**src/rtl/r_ptr_empty.sv**
```systemverilog
// rtl/r_ptr_empty.sv - FIFO read pointer, write-pointer sync, empty/level/underflow (optional R_ALMOST_EMPTY_EN)
module r_ptr_empty #(
    parameter int ADDR_WIDTH = 5
`ifdef R_ALMOST_EMPTY_EN
    ,
    parameter int AE_THRESH = 4
`endif
) (
    input  logic                  rclk,
    input  logic                  rrst,
    input  logic                  r_en,
    input  logic [ADDR_WIDTH:0]   g_wptr,
    output logic [ADDR_WIDTH:0]   b_rptr,
    output logic [ADDR_WIDTH:0]   g_rptr,
    output logic                  empty,
    output logic [ADDR_WIDTH:0]   rlevel,
    output logic                  underflow
`ifdef R_ALMOST_EMPTY_EN
    ,
    output logic                  almost_empty
`endif
);

    localparam int PW = ADDR_WIDTH + 1;

    logic [PW-1:0] wq1;
    logic [PW-1:0] wq2;
    logic [PW-1:0] b_wsync;
    logic [PW-1:0] b_next;
    logic [PW-1:0] g_next;
    logic [PW-1:0] level_next;
    logic          rd;

    // Each binary bit is the parity of all Gray bits at or above it.
    always_comb begin
        b_wsync = '0;
        for (int i = 0; i < PW; i++) begin
            b_wsync[i] = ^(wq2 >> i);
        end
    end

    assign rd         = r_en & ~empty;
    assign b_next     = b_rptr + {{ADDR_WIDTH{1'b0}}, rd};
    assign g_next     = b_next ^ (b_next >> 1);
    assign level_next = b_wsync - b_next;

    always_ff @(posedge rclk) begin
        if (rrst) begin
            wq1       <= '0;
            wq2       <= '0;
            b_rptr    <= '0;
            g_rptr    <= '0;
            empty     <= 1'b1;
            rlevel    <= '0;
            underflow <= 1'b0;
        end else begin
            wq1       <= g_wptr;
            wq2       <= wq1;
            b_rptr    <= b_next;
            g_rptr    <= g_next;
            // Compare against the older wq2 so a stale write pointer can only keep us empty.
            empty     <= (g_next == wq2);
            rlevel    <= level_next;
            underflow <= r_en & empty;
        end
    end

`ifdef R_ALMOST_EMPTY_EN
    localparam logic [PW-1:0] AE_T = AE_THRESH[PW-1:0];

    always_ff @(posedge rclk) begin
        if (rrst) begin
            almost_empty <= 1'b1;
        end else begin
            almost_empty <= (level_next <= AE_T);
        end
    end
`endif

endmodule

```
**config.mk**
```make
export PLATFORM = asap7
export DESIGN_NAME = r_ptr_empty
export DESIGN_NICKNAME = d
export VERILOG_FILES = /design/src/rtl/r_ptr_empty.sv
export SDC_FILE = /design/constraint.sdc
export NUM_CORES = 1
export LEC_CHECK = 0
export ABC_CLOCK_PERIOD_IN_PS = 840
export BUFFER_PORTS_ARGS = -buffer_cell BUFx2_ASAP7_75t_R
export CORE_MARGIN = 1
export CORE_UTILIZATION = 35
export CORNER = BC
export CTS_CLUSTER_DIAMETER = 5
export DETAILED_ROUTE_END_ITERATION = 8
export GPL_TIMING_DRIVEN = 0
export SLEW_MARGIN = 25
export SYNTH_ARGS = -nofsm -noshare
export SYNTH_HDL_FRONTEND = slang
export SYNTH_SLANG_ARGS = --single-unit
```
**constraint.sdc**
```tcl
# times in ps, capacitances in fF
create_clock -name rclk -period 840 [get_ports rclk]
set_input_delay 252 -clock rclk [delete_from_list [all_inputs] [get_ports rclk]]
set_output_delay 252 -clock rclk [all_outputs]
set_load 1 [all_outputs]
```
# Word level (Yosys, flattened, before mapping)
# Cells that the tools add are included.
[totals]
n_memories = 0
ram_bits = 0
reg_bits = 32
romBits = 0
latchBits = 0
elab_cells = 20
[classes]
n_lt_le_gt_ge = 0
mux = 0
n_shift = 0
n_mul = 0
reduce_logical = 6
addsub = 2
eq_ne = 1
n_bitwise = 4
div_mod_pow = 0
[op_table]
columns = ["cell", "count"]
rows = [
  ["6-bit XOR reduction", 6],
  ["6-bit by 1-bit adder with 6-bit output", 1],
  ["6-bit == test", 1],
  ["6-bit subtractor", 1],
  ["6-bit by 5-bit XOR with 6-bit output", 1],
  ["1-bit bitwise AND", 2],
  ["1-bit NOT", 1],
]

# Depth between registers and ports, before layout
# Gate-level depths: netlist of run 1.
[depth]
depth_word = 5
ltp_mapped = 13
mapped_depth_nobuf = 13

# Least setup slack after synthesis of run 1
# OpenSTA, ideal clock, no wires.
[synth_path]
kind = "input port to flip-flop"
startpoint = "input r_en"
endpoint = "register rlevel[4]"
cell_stages = 11
arrival_ps = 441.2
setup_ps = 14.9
n_path_buf = 0
setup_slack_ps = 383.9
path_cell_list = "NAND2x1 > XNOR2x2 > INVx1 > NAND2x2 > FAx1 > INVx1 > OR3x1 > MAJx2 > OA21x2 > XNOR2x2 > AND2x4"
[synth_via]
elab_chain_len = 3
[synth_lines]
columns = ["element", "line_no", "source"]
rows = [
  ["start, declared", "11", "input logic r_en,"],
  ["1-bit bitwise AND", "42", "assign rd = r_en & ~empty;"],
  ["6-bit by 1-bit adder with 6-bit output", "43", "assign b_next = b_rptr + {{ADDR_WIDTH{1'b0}}, rd};"],
  ["6-bit subtractor", "45", "assign level_next = b_wsync - b_next;"],
  ["end signal, assigned", "63", "rlevel <= level_next;"],
  ["end, declared", "16", "output logic [ADDR_WIDTH:0] rlevel,"],
]
# Every way passes these cells.
# A chain may end at the register's enable or synchronous reset.

# Worst setup path after layout of run 1
# Ends and elaborated chain as after synthesis.

==> results of run 1 <==
cell families after synthesis:
logic type	Yosys count	share of synthesized area
AOI/OAI and AO/OA	13	0.07254
adders and majority gates	3	0.02073
buffers and inverters	31	0.06865
and+or+nand+nor	58	0.2474
xor gates and xnor gates	26	0.1891
DFF	31	0.4016
layer usage:
metal,wire length (um),global-route usage,vias up
M2,125,0.08626,654
M7,0,0,-
M1,-,-,560
M4,23,0.02490,20
M3,159,0.08957,40
M5,14,0.02043,0
M6,0,0,0
worst max-delay path by stage:
stage,start,to,slack [ps],cells after the start
floorplan,r_en,rlevel[4]$_SDFF_PP0_,384,11
global placement,r_en,rlevel[4]$_SDFF_PP0_,355,12
detailed placement,r_en,rlevel[4]$_SDFF_PP0_,354,12
CTS,r_en,rlevel[4]$_SDFF_PP0_,400,12
global route,r_en,rlevel[4]$_SDFF_PP0_,395,12
finish,r_en,rlevel[4]$_SDFF_PP0_,401,12
power by group:
group | switching (mW) | internal (mW)
sequential | 0.00264 | 0.0611
clock | 0.0204 | 0.0195
combinational | 0.0143 | 0.0184
cells in the final DEF (no fill, tap or decap), types with 2 or more instances in the layout:
master / count
AND4x1: 4
XNOR2x1: 6
DFFHQNx1: 31
OA21x2: 7
XNOR2x2: 18
BUFx2: 38
OR3x1: 4
NOR2x1: 18
MAJx2: 2
AND2x2: 14
OR2x2: 5
INVx2: 3
OAI21x1: 2
XOR2x2: 2
OR5x1: 2
AOI211x1: 2
AND3x1: 2
NAND2x1: 2
INVx1: 23
OR4x1: 3
cell type report:
class | count | area, um^2 | share of cell area
Multi-Input combinational cell | 100 | 11.93 | 0.4412
Tap cell | 58 | 1.691 | 0.06257
Inverter | 26 | 1.181 | 0.04369
Clock buffer | 7 | 0.7144 | 0.02643
Sequential cell | 31 | 9.040 | 0.3344
Buffer | 5 | 0.3645 | 0.01348
Timing Repair Buffer | 28 | 2.041 | 0.07551
Clock inverter | 1 | 0.07290 | 0.002697
sequential cells by signal, summed over array words and instances (netlist names):
name       cells
b_rptr         6
empty          1
g_rptr         5
rlevel         6
underflow      1
wq1            6
wq2            6
per-stage QoR:
stage                     utilization  setup slack [ps]  power, mW  area [um^2]  hold slack, ps
after CTS                      0.4320             399.8     0.1374        27.03           33.20
after global placement         0.4194             354.5    0.09877        26.24           32.88
after detailed placement       0.4194             354.0    0.09897        26.24           33.05
final                          0.4320             400.6     0.1364        27.03           33.01
after global routing           0.4320             394.7     0.1409        27.03           34.30
after floorplan                     -             383.9    0.09260        22.51           32.84
==> metrics, run 1 <==
status=completed; number of H-tree levels=2; number of cells upsized or downsized after cts=0; share of post-route cells with drive strength above 1=0.4899; power per cell area=5046 nW/um^2; critical path start-end classification=in -> reg; sequential element share of the synthesized area=0.4016; Least-Margin Pin Slew=45.52 ps; worst min-delay path category=reg -> reg; die area=100.4 um^2; Die Height=10.02 um; Critical Path End Type=flop; fill cell instance count of the final layout=340; number of instances on the worst hold path=1; Diodes inserted=0; dominant synthesized flop cell=DFFHQNx1; Peak supply drop=0.9172 mV; Avg Vias per Cell=4.977; CP Cell Sequence=BUFx2, NAND2x1, XNOR2x2, INVx1, NAND2x2, FAx1, INVx1, OR3x1, MAJx2, OA21x2, XNOR2x2, AND2x4; type of element launching the critical path=input pin; largest area contributor in the synthesized netlist=DFFHQNx1; hold buffer count at cts=0; average cell area after synthesis=0.1390 um^2; DRT Wirelength=324 um; required time at the endpoint of the critical path=871 ps; Reg2Reg Launch Point=wq2[4]$_SDFF_PP0_; gr usage total=0.04509; highest clock rate=2.276 GHz; share of synthesized registers carrying an async set or reset=0; total gr overflow=0; main area contributors after synthesis=DFFHQNx1, XNOR2x2, NOR2x1; number of remaining DRC errors=0; Final min period=439.4 ps; unrepaired setup endpoints after global routing=false; CTS Buffer Depth=2; Max Clock Skew=3.596 ps; Slowest cell on crit path=XNOR2x2; family with the most delay on the worst path=simple AND/OR/NAND/NOR gates; number of nets produced by synthesis=172; top-count cell post-synth=DFFHQNx1; worst slew margin relative to its limit=0.8578; HPWL after DPL=262.7 um; Max stage delay on crit path=34 ps; TritonRoute pass-1 iters=2; area added between synthesis and finish=20.08%; number of buffers inserted during clock tree synthesis=5; TNS Setup=0 ps; source-to-sink clock delay at the later pin of the worst-skew pair=38 ps; final max-slew violation count=0; number of unique standard cell types used by synthesis=27; synthesized instance count=162; Final setup viols=0; cell area after technology mapping=22.51 um^2; total of flip-flops plus latches after synthesis=31; post-CTS setup repair buffer count=0; first-iteration detailed-routing DRC count=14; total via count in the routed design=1274; non-filler cells, final=256; buffers and inverters on the worst path=3; final count of hold timing violations=0; number of global-route vias before repair=1239; core region area=62.58 um^2; Max-Cap Viols=0; CTS tree=done; slack of the worst reg-to-reg path=516 ps; hold-critical path endpoint=wq2[1]$_SDFF_PP0_; hold path startpoint=wq1[1]$_SDFF_PP0_; DP Cell Count=248; global placement routability congestion=0.4933; row count=29; pin count of the biggest net entering global routing=11; area share of the largest cell type after synthesis=0.4016; number of I/O pins=29; Tcrit/Tclk final=0.5231; critical path fanouts, max=6; die span in x=10.02 um; leakage power figure=17.34 nW; number of synthesis warnings=1; Port Buf Inserts=28; root buffer cell=BUFx2; Reg clk slew, reported paths=21 ps; Routed WL per cell=1.266 um; post-route ant nets=0; number of nets in the finished design=207; Crit path arrival time=470 ps; clk sink count=31; starting utilization of the core area=0.3597; top cell types by occurrence after synthesis=DFFHQNx1, INVx1, NOR2x1, XNOR2x2, AND2x2; first-pass GRT wire length=547 um; cells on worst reg2reg path=13; terminus of the critical flop-to-flop path=rlevel[4]$_SDFF_PP0_
(Power assumes the default switching activity.)
==> run 2: changes to the inputs <==
Settings changed: ABC_AREA set to 1, ABC_CLOCK_PERIOD_IN_PS 840 to 388.
Clock period 840 ps to 388 ps, I/O delays scaled along.
==> metrics, run 2 <==
unrepaired setup endpoints after global routing=false; top-count cell post-synth=DFFHQNx1; number of cells upsized or downsized after cts=0 (unchanged); number of synthesis warnings=1 (unchanged); gr usage total=0.04232 (-0.002765); highest clock rate=3.677 GHz; leakage power figure=18.00 nW (+3.8%); Routed WL per cell=1.161 um (-8.3%); first-iteration detailed-routing DRC count=25 (+11); TritonRoute pass-1 iters=3 (+1); global placement routability congestion=0.5325 (+7.9%); Max Clock Skew=2.773 ps (-0.8229 ps); most common library cell in the layout ignoring fill and taps=BUFx2; Final setup viols=0 (unchanged); CTS tree=done; root buffer cell=BUFx2; Peak supply drop=1.753 mV (+91%); row count=30 (+3.4%); area added between synthesis and finish=18.55%; pin count of the biggest net entering global routing=11 (unchanged); Crit path arrival time=300 ps (-170 ps); area share of the largest cell type after synthesis=0.3820 (-0.01955); startpoint of the most critical setup path=r_en; Post-Route Utilization=0.4247 (-0.007242); main area contributors after synthesis=DFFHQNx1, XOR2x2, NOR2x1; number of H-tree levels=2 (unchanged); final max-slew violation count=0 (unchanged); starting utilization of the core area=0.3583 (-0.001474); Final Instance Area=28.05 um^2 (+3.8%); required time at the endpoint of the critical path=416 ps (-455 ps); slack of the worst reg-to-reg path=138 ps (-378 ps); DRT Wirelength=310 um (-4.3%); cell area after technology mapping=23.66 um^2 (+5.1%); Slowest cell on crit path=FAx1; top cell types by occurrence after synthesis=DFFHQNx1, INVx1, NOR2x1; post-route ant nets=0 (unchanged); total of flip-flops plus latches after synthesis=31 (unchanged); critical path fanouts, max=3 (-3); clk sink count=31 (unchanged); terminus of the critical flop-to-flop path=rlevel[4]$_SDFF_PP0_; number of nets produced by synthesis=182 (+5.8%); core region area=66.05 um^2 (+5.5%); number of buffers inserted during clock tree synthesis=5 (unchanged); sequential element share of the synthesized area=0.3820 (-0.01955); synthesized instance count=172 (+6.2%); final count of hold timing violations=0 (unchanged); cells on worst reg2reg path=10 (-3); worst min-delay path category=reg -> reg; Max stage delay on crit path=23 ps (-11 ps); average cell area after synthesis=0.1376 um^2 (-1.0%); CP Cell Sequence=BUFx2, NAND2x2, AND2x2, NOR2x1, INVx1, AOI21x1, INVx1, FAx1, NOR2x1, OA21x2, AND2x4, NOR2x2; worst slew margin relative to its limit=0.8385 (-0.01930); cell area after placement=27.38 um^2 (+4.3%); most used cells in the layout excluding fill and tap cells=BUFx2, DFFHQNx1, INVx1, NOR2x1, XOR2x2; post-placement setup slack=71.63 ps (-282.4 ps); number of I/O pins=29 (unchanged); share of synthesized registers carrying an async set or reset=0 (unchanged); die span in x=10.22 um (+2.0%); Max-Cap Viols=0 (unchanged); die area=104.5 um^2 (+4.1%); first-pass GRT wire length=528 um (-3.5%); Critical Path End Type=flop; Die Height=10.22 um (+2.0%); Tcrit/Tclk final=0.7010; CTS Buffer Depth=2 (unchanged); Reg clk slew, reported paths=20 ps (about the same); dominant synthesized flop cell=DFFHQNx1; non-filler cells, final=267 (+4.3%); total via count in the routed design=1288 (+1.1%); Reg2Reg Launch Point=wq2[3]$_SDFF_PP0_; Final min period=272.0 ps; total gr overflow=0 (unchanged); DP Cell Count=259 (+4.4%); critical path start-end classification=in -> reg; number of global-route vias before repair=1262 (+1.9%); source-to-sink clock delay at the later pin of the worst-skew pair=37 ps (about the same); post-CTS setup repair buffer count=0 (unchanged); Port Buf Inserts=27 (-3.6%); number of unique standard cell types used by synthesis=26 (-3.7%); endpoint of the most critical setup path=rlevel[4]$_SDFF_PP0_; Diodes inserted=0 (unchanged); power per cell area=9914 nW/um^2 (+96%); Least-Margin Pin Slew=51.69 ps (+6.176 ps); TNS Setup=0 ps (unchanged); detailed-routing wirelength on M2=121 um (-3.2%); HPWL after DPL=266.4 um (+1.4%); routed wl M3=145 um (-8.8%); routed length on M4=30 um (+30%); number of nets in the finished design=216 (+4.3%); number of remaining DRC errors=0 (unchanged); share of post-route cells with drive strength above 1=0.4541 (-0.03579); Avg Vias per Cell=4.824 (-3.1%); crit path setup slack, layout=116.0 ps (-284.6 ps); largest area contributor in the synthesized netlist=DFFHQNx1; final total power=0.2781 mW (+100%); Post-Route Hold Slack=32.99 ps (-0.02360 ps); type of element launching the critical path=input pin; status=completed; hold buffer count at cts=0 (unchanged)
[run 2: critical path, delay by kind of cell]
family,cells,cell delay (ps)
AND/OR/NAND/NOR,6,82
buffers and inverters,3,39
AO/OA/AOI/OAI,2,38
adder cells (fa/ha/maj),1,23
[run 2: per-layer routing]
layer | GRT usage | vias up | share of wire
M7 | 0 | - | 0
M6 | 0 | 0 | 0
M5 | 0.01793 | 0 | 0.039
M4 | 0.02804 | 18 | 0.097
M3 | 0.07979 | 47 | 0.47
M2 | 0.08291 | 653 | 0.39
M1 | - | 570 | -
[run 2: kinds of logic after synthesis]
kind of cell,after synthesis,share of synthesized area
flip-flops,31,0.3820
adder cells (fa/ha/maj),1,0.008626
XOR/XNOR,22,0.1510
buffers and inverters,34,0.07517
AND/OR/NAND/NOR,69,0.3118
AO/OA/AOI/OAI,15,0.07147
[run 2: layout make-up]
cell class	instances	area (um^2)
Buffer	6	0.4666
Clock buffer	8	0.6707
Fill cell	345	38.00
Inverter	28	1.312
Multi-Input combinational cell	107	12.85
Sequential cell	31	9.040
Tap cell	60	1.750
Timing Repair Buffer	27	1.968
[run 2: power breakdown]
group	internal (mW)	total, mW	switching [mW]
clock network	0.0329	0.0731	0.0402
logic	0.0350	0.0700	0.0350
registers	0.130	0.135	0.00474
total	0.198	0.278	0.0799
[run 2: worst min-delay path by stage]
stage	startpoint	to	slack, ps	cells after the start
2_1_floorplan	wq1[0]$_SDFF_PP0_	wq2[0]$_SDFF_PP0_	33	1
3_3_place_gp	wq1[0]$_SDFF_PP0_	wq2[0]$_SDFF_PP0_	33	1
3_5_place_dp	wq1[3]$_SDFF_PP0_	wq2[3]$_SDFF_PP0_	33	1
4_1_cts	wq1[3]$_SDFF_PP0_	wq2[3]$_SDFF_PP0_	33	1
5_1_grt	wq1[3]$_SDFF_PP0_	wq2[3]$_SDFF_PP0_	34	1
6_report	wq1[3]$_SDFF_PP0_	wq2[3]$_SDFF_PP0_	33	1
